--- src/rtl/jmpz_pkg.sv ---
// ============================================================================
// Package : jmpz_pkg
// Brief   : Shared defaults and types for the JMPZ program-flow block.
// Rev     : 1.0 - initial release
// ============================================================================
`default_nettype none

package jmpz_pkg;

  localparam int DEFAULT_ADDR_W = 20;
  localparam int DEFAULT_CNT_W  = 16;

  typedef logic [DEFAULT_ADDR_W-1:0] addr_t;

  localparam addr_t DEFAULT_RESET_PC = 20'h00000;
  localparam addr_t DEFAULT_PC_STEP  = 20'h00001;

endpackage : jmpz_pkg

`default_nettype wire

--- src/rtl/jmpz_pc_unit_if.sv ---
// ============================================================================
// Interface : jmpz_pc_unit_if
// Brief     : Request/result bundle of jmpz_pc_unit; counter signals exist
//             only when JMPZ_STATS_EN is defined.
// Rev       : 1.0 - initial release
// ============================================================================
`default_nettype none

interface jmpz_pc_unit_if #(
  parameter int ADDR_W = 20,
  parameter int CNT_W  = 16
);

  logic              in_valid;
  logic [ADDR_W-1:0] pc;
  logic              zero_flag;
  logic [ADDR_W-1:0] jmp_address;
  logic [ADDR_W-1:0] new_pc;
  logic              out_valid;
  logic              taken;
`ifdef JMPZ_STATS_EN
  logic [CNT_W-1:0]  taken_cnt;
  logic [CNT_W-1:0]  ntaken_cnt;
`endif

  modport master (
    output in_valid, pc, zero_flag, jmp_address,
`ifdef JMPZ_STATS_EN
    input  taken_cnt, ntaken_cnt,
`endif
    input  new_pc, out_valid, taken
  );

  modport slave (
    input  in_valid, pc, zero_flag, jmp_address,
`ifdef JMPZ_STATS_EN
    output taken_cnt, ntaken_cnt,
`endif
    output new_pc, out_valid, taken
  );

endinterface : jmpz_pc_unit_if

`default_nettype wire

--- src/rtl/jmpz_sat_counter.sv ---
// ============================================================================
// Module : jmpz_sat_counter
// Brief  : Event counter that saturates at its all-ones value.
// Rev    : 1.0 - initial release
// ============================================================================
`default_nettype none

module jmpz_sat_counter #(
  parameter int CNT_W = 16
) (
  input  wire logic             clk,
  input  wire logic             rst,
  input  wire logic             i_inc,
  output logic      [CNT_W-1:0] o_count
);

  logic [CNT_W-1:0] r_count;
  logic             w_at_max;

  assign w_at_max = &r_count;
  assign o_count  = r_count;

  always_ff @(posedge clk or posedge rst) begin
    if (rst) begin
      r_count <= '0;
    end else if (i_inc && !w_at_max) begin
      r_count <= r_count + CNT_W'(1);
    end
  end

endmodule : jmpz_sat_counter

`default_nettype wire

--- src/rtl/jmpz_pc_unit.sv ---
// ============================================================================
// Module : jmpz_pc_unit
// Brief  : Registered next-PC select for JMPZ; optional taken/not-taken
//          statistics counters enabled by macro JMPZ_STATS_EN.
// Rev    : 1.0 - initial release
// ============================================================================
`default_nettype none

module jmpz_pc_unit
  import jmpz_pkg::*;
#(
  parameter int                ADDR_W   = DEFAULT_ADDR_W,
  parameter logic [ADDR_W-1:0] PC_STEP  = ADDR_W'(DEFAULT_PC_STEP),
  parameter logic [ADDR_W-1:0] RESET_PC = ADDR_W'(DEFAULT_RESET_PC),
  parameter int                CNT_W    = DEFAULT_CNT_W
) (
  input  wire logic     clk,
  input  wire logic     rst,
  jmpz_pc_unit_if.slave bus
);

  logic [ADDR_W-1:0] w_seq_pc;
  logic [ADDR_W-1:0] w_next_pc;
  logic [ADDR_W-1:0] r_new_pc;
  logic              r_out_valid;
  logic              r_taken;

  // Sum is truncated to ADDR_W, so the sequential PC wraps silently.
  assign w_seq_pc  = bus.pc + PC_STEP;
  assign w_next_pc = bus.zero_flag ? bus.jmp_address : w_seq_pc;

  always_ff @(posedge clk or posedge rst) begin
    if (rst) begin
      r_new_pc    <= RESET_PC;
      r_out_valid <= 1'b0;
      r_taken     <= 1'b0;
    end else begin
      r_out_valid <= bus.in_valid;
      if (bus.in_valid) begin
        r_new_pc <= w_next_pc;
        r_taken  <= bus.zero_flag;
      end
    end
  end

  assign bus.new_pc    = r_new_pc;
  assign bus.out_valid = r_out_valid;
  assign bus.taken     = r_taken;

`ifdef JMPZ_STATS_EN
  logic w_inc_taken;
  logic w_inc_ntaken;

  assign w_inc_taken  = bus.in_valid &  bus.zero_flag;
  assign w_inc_ntaken = bus.in_valid & ~bus.zero_flag;

  jmpz_sat_counter #(.CNT_W(CNT_W)) u_taken_cnt (
    .clk     (clk),
    .rst     (rst),
    .i_inc   (w_inc_taken),
    .o_count (bus.taken_cnt)
  );

  jmpz_sat_counter #(.CNT_W(CNT_W)) u_ntaken_cnt (
    .clk     (clk),
    .rst     (rst),
    .i_inc   (w_inc_ntaken),
    .o_count (bus.ntaken_cnt)
  );
`endif

endmodule : jmpz_pc_unit

`default_nettype wire

--- src/flat_wrapper.sv ---
// flat-port wrapper written by rule: the top's interface ports become plain ports
module jmpz_pc_unit_flat import jmpz_pkg::*;
#(
  parameter int                ADDR_W   = DEFAULT_ADDR_W,
  parameter logic [ADDR_W-1:0] PC_STEP  = ADDR_W'(DEFAULT_PC_STEP),
  parameter logic [ADDR_W-1:0] RESET_PC = ADDR_W'(DEFAULT_RESET_PC),
  parameter int                CNT_W    = DEFAULT_CNT_W
)
  (clk, rst, bus_in_valid, bus_pc, bus_zero_flag, bus_jmp_address, bus_new_pc, bus_out_valid, bus_taken);
  jmpz_pc_unit_if #(.ADDR_W(ADDR_W), .CNT_W(CNT_W)) bus_i ();
  input  wire logic clk;
  input  wire logic rst;
  input wire logic [$bits(bus_i.in_valid)-1:0] bus_in_valid;
  input wire logic [$bits(bus_i.pc)-1:0] bus_pc;
  input wire logic [$bits(bus_i.zero_flag)-1:0] bus_zero_flag;
  input wire logic [$bits(bus_i.jmp_address)-1:0] bus_jmp_address;
  output wire logic [$bits(bus_i.new_pc)-1:0] bus_new_pc;
  output wire logic [$bits(bus_i.out_valid)-1:0] bus_out_valid;
  output wire logic [$bits(bus_i.taken)-1:0] bus_taken;
  assign bus_i.in_valid = bus_in_valid;
  assign bus_i.pc = bus_pc;
  assign bus_i.zero_flag = bus_zero_flag;
  assign bus_i.jmp_address = bus_jmp_address;
  assign bus_new_pc = bus_i.new_pc;
  assign bus_out_valid = bus_i.out_valid;
  assign bus_taken = bus_i.taken;
  jmpz_pc_unit #(.ADDR_W(ADDR_W), .PC_STEP(PC_STEP), .RESET_PC(RESET_PC), .CNT_W(CNT_W)) u_core (.clk(clk), .rst(rst), .bus(bus_i));
endmodule
--- config.mk ---
export PLATFORM = asap7
export DESIGN_NAME = jmpz_pc_unit_flat
export DESIGN_NICKNAME = d
export VERILOG_FILES = /design/src/rtl/jmpz_pkg.sv /design/src/rtl/jmpz_pc_unit_if.sv /design/src/rtl/jmpz_sat_counter.sv /design/src/rtl/jmpz_pc_unit.sv /design/src/flat_wrapper.sv
export SDC_FILE = /design/constraint.sdc
export NUM_CORES = 1
export LEC_CHECK = 0
export BUFFER_PORTS_ARGS = -buffer_cell BUFx2_ASAP7_75t_R
export CAP_MARGIN = 5
export CORE_ASPECT_RATIO = 1.75
export CORE_MARGIN = 1.5
export CORE_UTILIZATION = 40
export CORNER = TC
export CTS_BUF_LIST = BUFx4_ASAP7_75t_R BUFx8_ASAP7_75t_R BUFx16f_ASAP7_75t_R
export DETAILED_ROUTE_END_ITERATION = 16
export PLACE_DENSITY = 0.7
export SYNTH_ARGS = -nofsm -noshare
export SYNTH_HDL_FRONTEND = slang
export SYNTH_SLANG_ARGS = --single-unit
--- constraint.sdc ---
# times in ps, capacitances in fF
create_clock -name clk -period 205 [get_ports clk]
set_input_delay 30.75 -clock clk [delete_from_list [all_inputs] [get_ports clk]]
set_output_delay 30.75 -clock clk [all_outputs]
set_load 5 [all_outputs]
Word level (Yosys, flattened, before mapping)
Cells that the tools add are included.

word-level totals
  register bits after elaboration = 22
  input port bits = 44
  output and inout bits = 22
  logic and storage cells = 5

cells by class
  add/subtract/negate cells = 1
  mux-type cells = 1

operator list
  operator               count
  $add 20x1->20 const B  1
  $mux 20                1

Logic depth before layout (Yosys ltp)
Gate-level depths: netlist of run 1.

  word-level depth = 2
  gate-level depth with buffers = 5
  depth with buffers taken out = 4

Least setup slack after synthesis of run 1
No wires, ideal clock.

  path type = input -> register
  start point = in bus_pc[2]
  end point = reg u_core.r_new_pc[17], in the netlist u_core.bus.new_pc[17]
  setup time = 21.1 ps
  arrival = 185.0 ps
  data required time = 183.9 ps
  setup slack = -1.1 ps
  stages = 5
  path buffers = 1
  cell sequence = AND4x2 > BUFx6f > AND5x2 > XOR2x1 > OA222x2

between the ends
  cells in the longest elaborated chain, start to end = 2

RTL lines
  item                  line                source
  start, declared       flat_wrapper.sv:14  input wire logic [$bits(bus_i.pc)-1:0] bus_pc;
  $add 20x1->20         jmpz_pc_unit.sv:29  assign w_seq_pc = bus.pc + PC_STEP;
  $mux 20               jmpz_pc_unit.sv:30  assign w_next_pc = bus.zero_flag ? bus.jmp_address : w_seq_pc;
  end signal, assigned  jmpz_pc_unit.sv:40  r_new_pc <= w_next_pc;
  end, declared         jmpz_pc_unit.sv:24  logic [ADDR_W-1:0] r_new_pc;

No other way between the ends.
A chain may end at the register's enable or synchronous reset.

Worst setup path after layout of run 1
  start point = reg u_core.r_new_pc[5], in the netlist u_core.bus.new_pc[5]
  end point = out bus_new_pc[5]

RTL lines
  item           line                source
  end, declared  flat_wrapper.sv:17  output wire logic [$bits(bus_i.new_pc)-1:0] bus_new_pc;

No word-level cell between the ends.

==> results.ini, run 1 <==
[timing]
skew_ps = 0
worstMarginPinSlew_ps = 86.3
fmax_mhz = 5240
setup_violations = 0
hold_viol = 0
hold_ws_ps = 0.593
final_max_slew_viol_count = 0
period_needed_ps = 191
timing.final.crit_share_pct = 93.2
slew_headroom_pct = 73.0
rsz0062_at_grt = false

[clock_network]
clk_pin_slew_ps = 23
htree_levels = 1
postCtsHoldBufs = 0
cts_resized = 0
cts_sinks = 22
cts_buffer_depth = 2
cts-buffers-inserted = 3
clk_latency_ps = 52
cts_setup_buffers = 0
tritoncts = built
cts_root_buf = BUFx4

[die]
core.rowCount = 35
die_area_um2 = 109
die_x_um = 8.57
die_h_um = 12.7
coreArea_um2 = 52.1
io_pins = 66
start_util_pct = 41.7

[finish]
layout-drive-gt1-share_pct = 55.9
layout.nets = 301
area_growth_pct = 44.4
fin_area_um2 = 31.4
ff_latch_area_um2 = 8.34
nFillCells = 323
stdcell_count = 326
multi_input_area_um2 = 11.6
n_antenna_cell = 0

[placed_design]
dp_hpwl_um = 465
placed_cells = 322
gp_congestion = 0.527
io_buffers = 65
dpl_cell_area_um2 = 30.9

[drt]
antenna_left = 0
via_per_inst = 5.44
drt-m2-wl_um = 169
totalWireLength_um = 515
route.m3.wl_um = 260
first_pass_iters = 2
wl_per_cell_um = 1.58
drc = 0
drt_iter0_markers = 41
route.m4.wl_um = 37
via_count = 1774

[yosys]
synth.top_cell.area_share_pct = 38.4
syn_area_um2 = 21.7
ys_seq_elements = 22
syn_inst = 149
avgSynthCellArea_um2 = 0.146
ys_seq_area_share_pct = 38.4
ys_async_sr_fraction_pct = 100
synth_top_flop_cell = DFFASRHQNx1
yosys_warnings = 1
synth.largest_area_cell = DFFASRHQNx1
yosysUniqueCellTypes = 32
ys_top_cells_by_area = DFFASRHQNx1 (38%), XOR2x2 (5.9%), INVx1 (5.2%)

[setup_path]
cp.required_ps = 174
path_class = register to output pin
worstSetupStartpointType = register
cp-end-kind = output pin
r2r-start = u_core.bus.new_pc[12]$_DFFE_PP0P_
crit_fanout = 2
crit_start = u_core.bus.new_pc[5]$_DFFE_PP0P_
critical_path_arrival_ps = 160

[power]
switching_share_pct = 33.3
peakVddDrop_uv = 6070
p_per_area_mw_per_mm2 = 10700
internal_power_mw = 0.225
pwr-share-seq_pct = 37.4
power_frac_comb_pct = 39.0
p_clk_share_pct = 23.5
fin_total_pwr_mw = 0.337
p_sw_mw = 0.112
p_leak_nw = 21.1

[global_route]
grt_pass1_wl_um = 851
first_global_vias = 1849
grt_max_degree = 23
overflow = 0
grt_util_all_layers_pct = 5.86

[flow_run]
max-cap-violations = 0

[worst_hold_path]
hp-class = input port to async pin

[status]
outcome = finished, final reports clean

## cells in the final DEF (no fill, tap or decap), types with 6 or more instances in the layout
cell         Yosys  final
AND3x1           8      8
AND4x2           6      6
BUFx2            4     65
BUFx3            1     24
DFFASRHQNx1     22     22
INVx1           26     26
OA21x2           9      9
TIEHIx1          1     22
XOR2x2           8      8
## worst paths after layout
kind                                                endpoint  slack [ps]  depth (start not counted)
max                                            bus_new_pc[5]          14                          2
min                        u_core.bus.new_pc[19]$_DFFE_PP0P_         0.6                          3
max reg2reg                u_core.bus.new_pc[12]$_DFFE_PP0P_          74                          3
min reg2reg                 u_core.bus.new_pc[0]$_DFFE_PP0P_          57                          1
max in group asynchronous   u_core.bus.new_pc[8]$_DFFE_PP0P_         182                          3
min in group clk            u_core.bus.new_pc[2]$_DFFE_PP0P_           3                          2
## worst max-delay path, stage by stage, from the launching register on
cell,delay [ps]
DFFASRHQNx1,67
INVx1,13
BUFx2,28
## cell type report
| cell class | count | area share [%] |
|---|---|---|
| Tie cell | 22 | 3.07 |
| Clock buffer | 4 | 1.53 |
| Inverter | 26 | 3.63 |
| Sequential cell | 22 | 26.6 |
| Tap cell | 70 | 6.51 |
| Multi-Input combinational cell | 93 | 36.9 |
| Timing Repair Buffer | 89 | 21.8 |
## per-layer routing
layer | vias up | part of all wire (%) | GRT usage, %
M1 | 718 | - | -
M2 | 916 | 33 | 10.8
M3 | 97 | 50 | 12.6
M4 | 43 | 7.2 | 1.41
M5 | 0 | 9.1 | 3.67
M6 | 0 | 0 | 0
M7 | - | 0 | 0
## per-stage QoR
| step | setup slack [ps] | TNS, ps | util [%] |
|---|---|---|---|
| 6_report | 14.0 | 0 | 60.3 |
| 5_1_grt | 7.98 | 0 | 60.3 |
| 3_3_place_gp | -26.5 | -172 | 59.3 |
| 2_1_floorplan | 0.868 | 0 | - |
| 4_1_cts | 12.9 | 0 | 60.3 |
| 3_5_place_dp | -28.4 | -188 | 59.3 |
## synthesized netlist by cell type, drive strengths merged, types with 5 or more instances
master,n
AND3,8
AND4,11
AND5,5
AO21,5
BUF,7
DFFASRHQN,22
INV,26
NAND2,5
OA21,9
OA22,5
XOR2,13
## state kept, by name, indices dropped and copies added (netlist names)
name	flops
u_core.bus.new_pc	20
u_core.bus.out_valid	1
u_core.bus.taken	1
## power groups by stage
| stage | combinational [mW] | sequential [mW] | clock (mW) |
|---|---|---|---|
| after global routing | 0.138 | 0.127 | 0.0838 |
| final | 0.132 | 0.126 | 0.0793 |
| after detailed placement | 0.133 | 0.129 | 0 |
| after CTS | 0.133 | 0.126 | 0.0805 |
| after floorplan | 0.0829 | 0.129 | 0 |
| after global placement | 0.132 | 0.129 | 0 |
## cells by family (layout without fill, tap and decap cells)
logic type | Yosys count | after routing | share of synthesized area, %
other | 1 | 22 | 0.201
xor gates and xnor gates | 15 | 15 | 11.4
AOI/OAI and AO/OA | 39 | 39 | 22.6
and+or+nand+nor | 39 | 39 | 19.3
DFF | 22 | 22 | 38.4
buffers and inverters | 33 | 119 | 8.19
(Power assumes the default switching activity.)
==> run 2, diff against run 1 <==
--- a/config.mk
+++ b/config.mk
@@ -5,6 +5,7 @@
 export SDC_FILE = /design/constraint.sdc
 export NUM_CORES = 1
 export LEC_CHECK = 0
+export ABC_AREA = 1
 export BUFFER_PORTS_ARGS = -buffer_cell BUFx2_ASAP7_75t_R
 export CAP_MARGIN = 5
 export CORE_ASPECT_RATIO = 1.75
@@ -13,7 +14,7 @@
 export CORNER = TC
 export CTS_BUF_LIST = BUFx4_ASAP7_75t_R BUFx8_ASAP7_75t_R BUFx16f_ASAP7_75t_R
 export DETAILED_ROUTE_END_ITERATION = 16
-export PLACE_DENSITY = 0.7
+export PLACE_DENSITY = 0.69
 export SYNTH_ARGS = -nofsm -noshare
 export SYNTH_HDL_FRONTEND = slang
 export SYNTH_SLANG_ARGS = --single-unit
==> run 2 against run 1 <==
- first-iteration DRC count decreased by 76%
- via count increased by 18%
- wire length increased by 13%
- cell area increased by 14%
- highest routed layer unchanged
==> results.ini, run 2 <==
[drt]
route.m3.wl_um = 300
antenna_left = 0
first_pass_iters = 2
via_per_inst = 5.29
route.m4.wl_um = 37
totalWireLength_um = 584
wl_per_cell_um = 1.47
drt-m2-wl_um = 190
drc = 0
via_count = 2093
drt_iter0_markers = 10

[status]
outcome = finished, final reports clean

[power]
fin_total_pwr_mw = 0.346
p_leak_nw = 23.8
pwr-share-seq_pct = 35.6
peakVddDrop_uv = 2510
p_sw_mw = 0.131
switching_share_pct = 37.7
p_clk_share_pct = 23.9
p_per_area_mw_per_mm2 = 9690
power_frac_comb_pct = 40.6
internal_power_mw = 0.215

[clock_network]
cts-buffers-inserted = 3
tritoncts = built
cts_setup_buffers = 0
cts_resized = 0
cts_buffer_depth = 2
cts_sinks = 22
postCtsHoldBufs = 13
htree_levels = 1
clk_latency_ps = 53
clk_pin_slew_ps = 25
cts_root_buf = BUFx4

[yosys]
synth.largest_area_cell = DFFASRHQNx1
synth_top_flop_cell = DFFASRHQNx1
netlist_top_cells_count = INVx1 (46), NAND2x1 (25), DFFASRHQNx1 (22), OAI21x1 (22), NOR2x1 (12)
ys_seq_elements = 22
yosys_warnings = 1
ys_async_sr_fraction_pct = 100
yosysUniqueCellTypes = 27
avgSynthCellArea_um2 = 0.124
ys_seq_area_share_pct = 32.9
ys_top_cells_by_area = DFFASRHQNx1 (33%), OAI21x1 (10%), NAND2x1 (8.6%)
synth.top_cell.area_share_pct = 32.9
synth_most_common_cell = INVx1
syn_area_um2 = 25.4
syn_inst = 205

[die]
core.rowCount = 38
io_pins = 66
coreArea_um2 = 61.5
die_area_um2 = 122
die_x_um = 9.02
start_util_pct = 41.3
die_h_um = 13.5

[finish]
layout.nets = 365
nFillCells = 349
stdcell_count = 396
largest_register_ffs = 20
final_cell_mix = BUFx2 (78), INVx1 (46), NAND2x1 (25)
multi_input_area_um2 = 14.4
layout-drive-gt1-share_pct = 40.6
fin_area_um2 = 35.7
n_antenna_cell = 0
area_growth_pct = 40.7
ff_latch_area_um2 = 8.34
final_common_cell = BUFx2

[setup_path]
crit_slowest_cell = DFFASRHQNx1
worstSetupStartpointType = register
cp.required_ps = 174
r2r_end = u_core.bus.new_pc[6]$_DFFE_PP0P_
crit_fanout = 2
critical_path_arrival_ps = 163
r2r_cells = 3
path_delay_family = flip-flops
cp_slowest_stage_delay_ps = 68
path_class = register to output pin
path_buf_inv = 2
worstPathCellList = INVx1, BUFx2
cp-end-kind = output pin
rrSetupSlack_ps = 74
r2r-start = u_core.bus.new_pc[6]$_DFFE_PP0P_

[worst_hold_path]
hp-class = input port to async pin

[timing]
hold_viol = 0
skew_ps = 0
final_max_slew_viol_count = 0
rsz0062_at_grt = false
timing.final.crit_share_pct = 94.7
slew_headroom_pct = 76.3
tns_ps = 0
fmax_mhz = 5150
setup_violations = 0
worstMarginPinSlew_ps = 75.9
period_needed_ps = 194

[placed_design]
gp_congestion = 0.501
dp_hpwl_um = 504
dpl_cell_area_um2 = 34.3
placed_cells = 379
io_buffers = 65

[flow_run]
max-cap-violations = 0

[global_route]
first_global_vias = 2153
grt_util_all_layers_pct = 6.15
grt_pass1_wl_um = 948
overflow = 0
grt_max_degree = 23

## run 2: cell types whose count changed in the layout (fill, tap and decap cells not counted), moves of 7 or more
cell,previous run,this run
INVx1,26,46
BUFx3,24,17
OAI21x1,1,22
NOR2x2,0,7
NAND2x1,5,25
XOR2x2,8,1
NOR2x1,2,12
BUFx2,65,78
## run 2: through the flow
| step | setup WS (ps) | utilization, % | hold slack [ps] |
|---|---|---|---|
| finish | 10.8 | 58.1 | 0.0158 |
| global route | 4.56 | 58.1 | 4.12 |
| CTS | 10.3 | 58.1 | 1.87 |
| detailed placement | -5.79 | 55.7 | 53.5 |
| global placement | -1.11 | 55.7 | 53.5 |
| floorplan | 22.6 | - | 20.4 |
## run 2: kinds of logic after synthesis
kind of cell	after synthesis	share of synthesized area [%]
AND/OR/NAND/NOR	68	28.8
AO/OA/AOI/OAI	60	27.3
buffers and inverters	53	10.2
flip-flops	22	32.9
XOR/XNOR	1	0.632
other	1	0.172
## run 2: worst max path at each step
stage,from,to,cells after the start
CTS,u_core.bus.new_pc[12]$_DFFE_PP0P_,bus_new_pc[12],2
floorplan,bus_zero_flag,u_core.bus.new_pc[7]$_DFFE_PP0P_,5
finish,u_core.bus.new_pc[12]$_DFFE_PP0P_,bus_new_pc[12],2
global placement,bus_pc[0],u_core.bus.new_pc[17]$_DFFE_PP0P_,8
detailed placement,bus_pc[0],u_core.bus.new_pc[19]$_DFFE_PP0P_,8
global route,u_core.bus.new_pc[11]$_DFFE_PP0P_,bus_new_pc[11],2
## run 2: final cells by class
type,instances,area share [%]
flip-flops and latches,22,23.4
clock buffers,4,1.35
well taps,76,6.21
repair buffers,95,20.1
tie cells,22,2.69
multi-input cells,129,40.3
inverters,48,5.96
## run 2: worst register-to-register path, stage by stage, from the launching register on
cell         delay [ps]
DFFASRHQNx1          60
INVx1                16
AO22x1               26
AO21x1               16
## run 2: power groups by stage
stage	clock (mW)	sequential [mW]	combinational, mW
6_report	0.0826	0.123	0.140
2_1_floorplan	0	0.125	0.0908
5_1_grt	0.0876	0.124	0.148
4_1_cts	0.0839	0.123	0.142
3_5_place_dp	0	0.126	0.137
3_3_place_gp	0	0.126	0.137
## run 2: per-layer routing
layer	vias up	GRT usage [%]	share of wire, %
M1	855	-	-
M2	1087	11.5	33
M3	106	13.3	51
M4	45	1.07	6.3
M5	0	4.16	9.4
M6	0	0	0
M7	-	0	0
==> run 3, diff against run 2 <==
--- a/config.mk
+++ b/config.mk
@@ -17,4 +17,6 @@
 export PLACE_DENSITY = 0.69
 export SYNTH_ARGS = -nofsm -noshare
 export SYNTH_HDL_FRONTEND = slang
+export SYNTH_HIERARCHICAL = 1
+export SYNTH_MINIMUM_KEEP_SIZE = 0
 export SYNTH_SLANG_ARGS = --single-unit
==> run 3 against run 2 <==
- total power is 2.7% lower
- die area grew 0.84%
- first-iteration DRC count grew to 3.1 times the previous value
- clock-buffer cell count is 1 lower
- critical path type unchanged
- largest cell class unchanged
- sequential share of layout area fell by 0.25 points
- core utilization is 0.62 points higher
- largest power group unchanged
- via count stayed put
- critical endpoint unchanged
- non-clock buffer count increased by 1
- highest routed layer unchanged
- final cell count rose by 1.5%
- clock power shrank 13%
==> results.ini, run 3 <==
[status]
outcome = finished, final reports clean

[drt]
first_pass_iters = 3
totalWireLength_um = 598
antenna_left = 0
drt_iter0_markers = 31
via_per_inst = 5.21
wl_per_cell_um = 1.49
drc = 0
via_count = 2093

[clock_network]
cts_resized = 0
cts_setup_buffers = 0
clk_latency_ps = 53
cts-buffers-inserted = 3
cts_buffer_depth = 2
cts_root_buf = BUFx4
clk_pin_slew_ps = 26
tritoncts = built
cts_sinks = 22
htree_levels = 1

[yosys]
ys_async_sr_fraction_pct = 100
synth.largest_area_cell = DFFASRHQNx1
ys_seq_area_share_pct = 32.5
ys_seq_elements = 22
ys_top_cells_by_area = DFFASRHQNx1 (32%), OAI21x1 (11%), INVx1 (8.7%)
synth_most_common_cell = INVx1
avgSynthCellArea_um2 = 0.122
yosysUniqueCellTypes = 23
syn_area_um2 = 25.7
syn_inst = 210
yosys_warnings = 33
synth.top_cell.area_share_pct = 32.5
netlist_top_cells_count = INVx1 (51), OAI21x1 (24), NAND2x1 (23)
synth_top_flop_cell = DFFASRHQNx1

[power]
p_sw_mw = 0.135
p_clk_share_pct = 21.3
pwr-share-seq_pct = 36.5
p_leak_nw = 24.1
internal_power_mw = 0.201
p_per_area_mw_per_mm2 = 9330
switching_share_pct = 40.2
power_frac_comb_pct = 42.2
peakVddDrop_uv = 3240

[timing]
tns_ps = 0
rsz0062_at_grt = false
setup_violations = 0
layout_setup_ws_ps = 10.5
worstMarginPinSlew_ps = 75.8
hold_ws_ps = 2.15
hold_viol = 0
period_needed_ps = 194
skew_ps = 0
final_max_slew_viol_count = 0
fmax_mhz = 5140
slew_headroom_pct = 76.3
timing.final.crit_share_pct = 94.9

[setup_path]
rrSetupSlack_ps = 78
path_class = register to output pin
r2r_cells = 3
crit_fanout = 2
r2r-start = u_core/bus.new_pc[4]$_DFFE_PP0P_
worstSetupStartpointType = register
cp-end-kind = output pin
critical_path_arrival_ps = 164
cp.required_ps = 174
r2r_end = u_core/bus.new_pc[4]$_DFFE_PP0P_

[placed_design]
dp_hpwl_um = 513
io_buffers = 65
post-place-ws_ps = -4.80
dpl_cell_area_um2 = 34.5
gp_congestion = 0.522
placed_cells = 382

[worst_hold_path]
whs_path_depth = 3
min-delay-start = bus_zero_flag
hp-class = input port to register
hold_end = u_core/bus.new_pc[9]$_DFFE_PP0P_

[die]
core.rowCount = 38
die_x_um = 9.06
die_h_um = 13.6
io_pins = 66
die_area_um2 = 123
coreArea_um2 = 61.5
start_util_pct = 41.7

[global_route]
overflow = 0
grt_pass1_wl_um = 980
first_global_vias = 2233
grt_max_degree = 23
grt_util_all_layers_pct = 6.41

[finish]
nFillCells = 380
ff_latch_area_um2 = 8.34
multi_input_area_um2 = 14.6
fin_area_um2 = 36.1
layout-drive-gt1-share_pct = 38.7
largest_register_ffs = 20
stdcell_count = 402
area_growth_pct = 40.5
layout.nets = 371
n_antenna_cell = 0
final_cell_mix = BUFx2 (81), INVx1 (51), OAI21x1 (24)
final_common_cell = BUFx2

[flow_run]
max-cap-violations = 0

==> run 3: area by class of cell <==
cell class	instances	share of cell area, %
tap	76	6.14
sequential	22	23.1
clock inverter	1	0.202
clock buffer	3	0.848
inverter	51	6.18
timing repair buffer	96	20.3
multi-input combinational	131	40.5
tie	22	2.67
==> run 3: worst max-delay path by stage <==
| stage | startpoint | endpoint | slack, ps | cells past startpoint |
|---|---|---|---|---|
| CTS | u_core/bus.new_pc[17]$_DFFE_PP0P_ | bus_new_pc[17] | 9 | 2 |
| floorplan | bus_pc[0] | u_core/bus.new_pc[16]$_DFFE_PP0P_ | 25 | 7 |
| finish | u_core/bus.new_pc[12]$_DFFE_PP0P_ | bus_new_pc[12] | 11 | 2 |
| global route | u_core/bus.new_pc[12]$_DFFE_PP0P_ | bus_new_pc[12] | 3 | 2 |
| detailed placement | bus_pc[0] | u_core/bus.new_pc[16]$_DFFE_PP0P_ | -5 | 8 |
| global placement | bus_pc[0] | u_core/bus.new_pc[16]$_DFFE_PP0P_ | -3 | 8 |
==> run 3: timing repair <==
| action | 4_1_cts | 5_1_grt |
|---|---|---|
| hold buffers | 16 | 0 |
| setup endpoints to repair | 0 | 0 |
| endpoints found under the hold margin | 20 | 0 |
==> run 3: worst max-delay path: stages, from the launching register on <==
cell and delay, ps:
DFFASRHQNx1 68, INVx1 13, BUFx2 28
==> run 3: metal layers <==
layer  up-vias  track usage (%)  routed length (µm)
M5           0             4.46                  63
M4          45             1.79                  42
M3          91             14.4                 316
M6           0                0                   0
M2        1086             10.5                 176
M1         871                -                   -
M7           -                0                   0
==> run 3: cell families (layout without fill, tap and decap cells) <==
family | after synthesis | in the layout | synth area share (%)
other | 1 | 22 | 0.170
AND/OR/NAND/NOR | 69 | 69 | 28.9
flip-flops | 22 | 22 | 32.5
buffers and inverters | 56 | 151 | 10.4
XOR/XNOR | 2 | 2 | 1.25
AO/OA/AOI/OAI | 60 | 60 | 26.8
==> run 3: power groups by stage <==
stage               logic (mW)  registers (mW)  clock network, mW
detailed placement       0.138           0.126                  0
finish                   0.142           0.123             0.0717
CTS                      0.143           0.123             0.0732
floorplan               0.0914           0.126                  0
global route             0.150           0.124             0.0763
global placement         0.137           0.126                  0
==> run 3: through the flow <==
stage | utilization (%) | power (mW)
6_report | 58.7 | 0.337
5_1_grt | 58.7 | 0.350
4_1_cts | 58.7 | 0.340
3_5_place_dp | 56.2 | 0.264
3_3_place_gp | 56.2 | 0.264
2_1_floorplan | - | 0.217
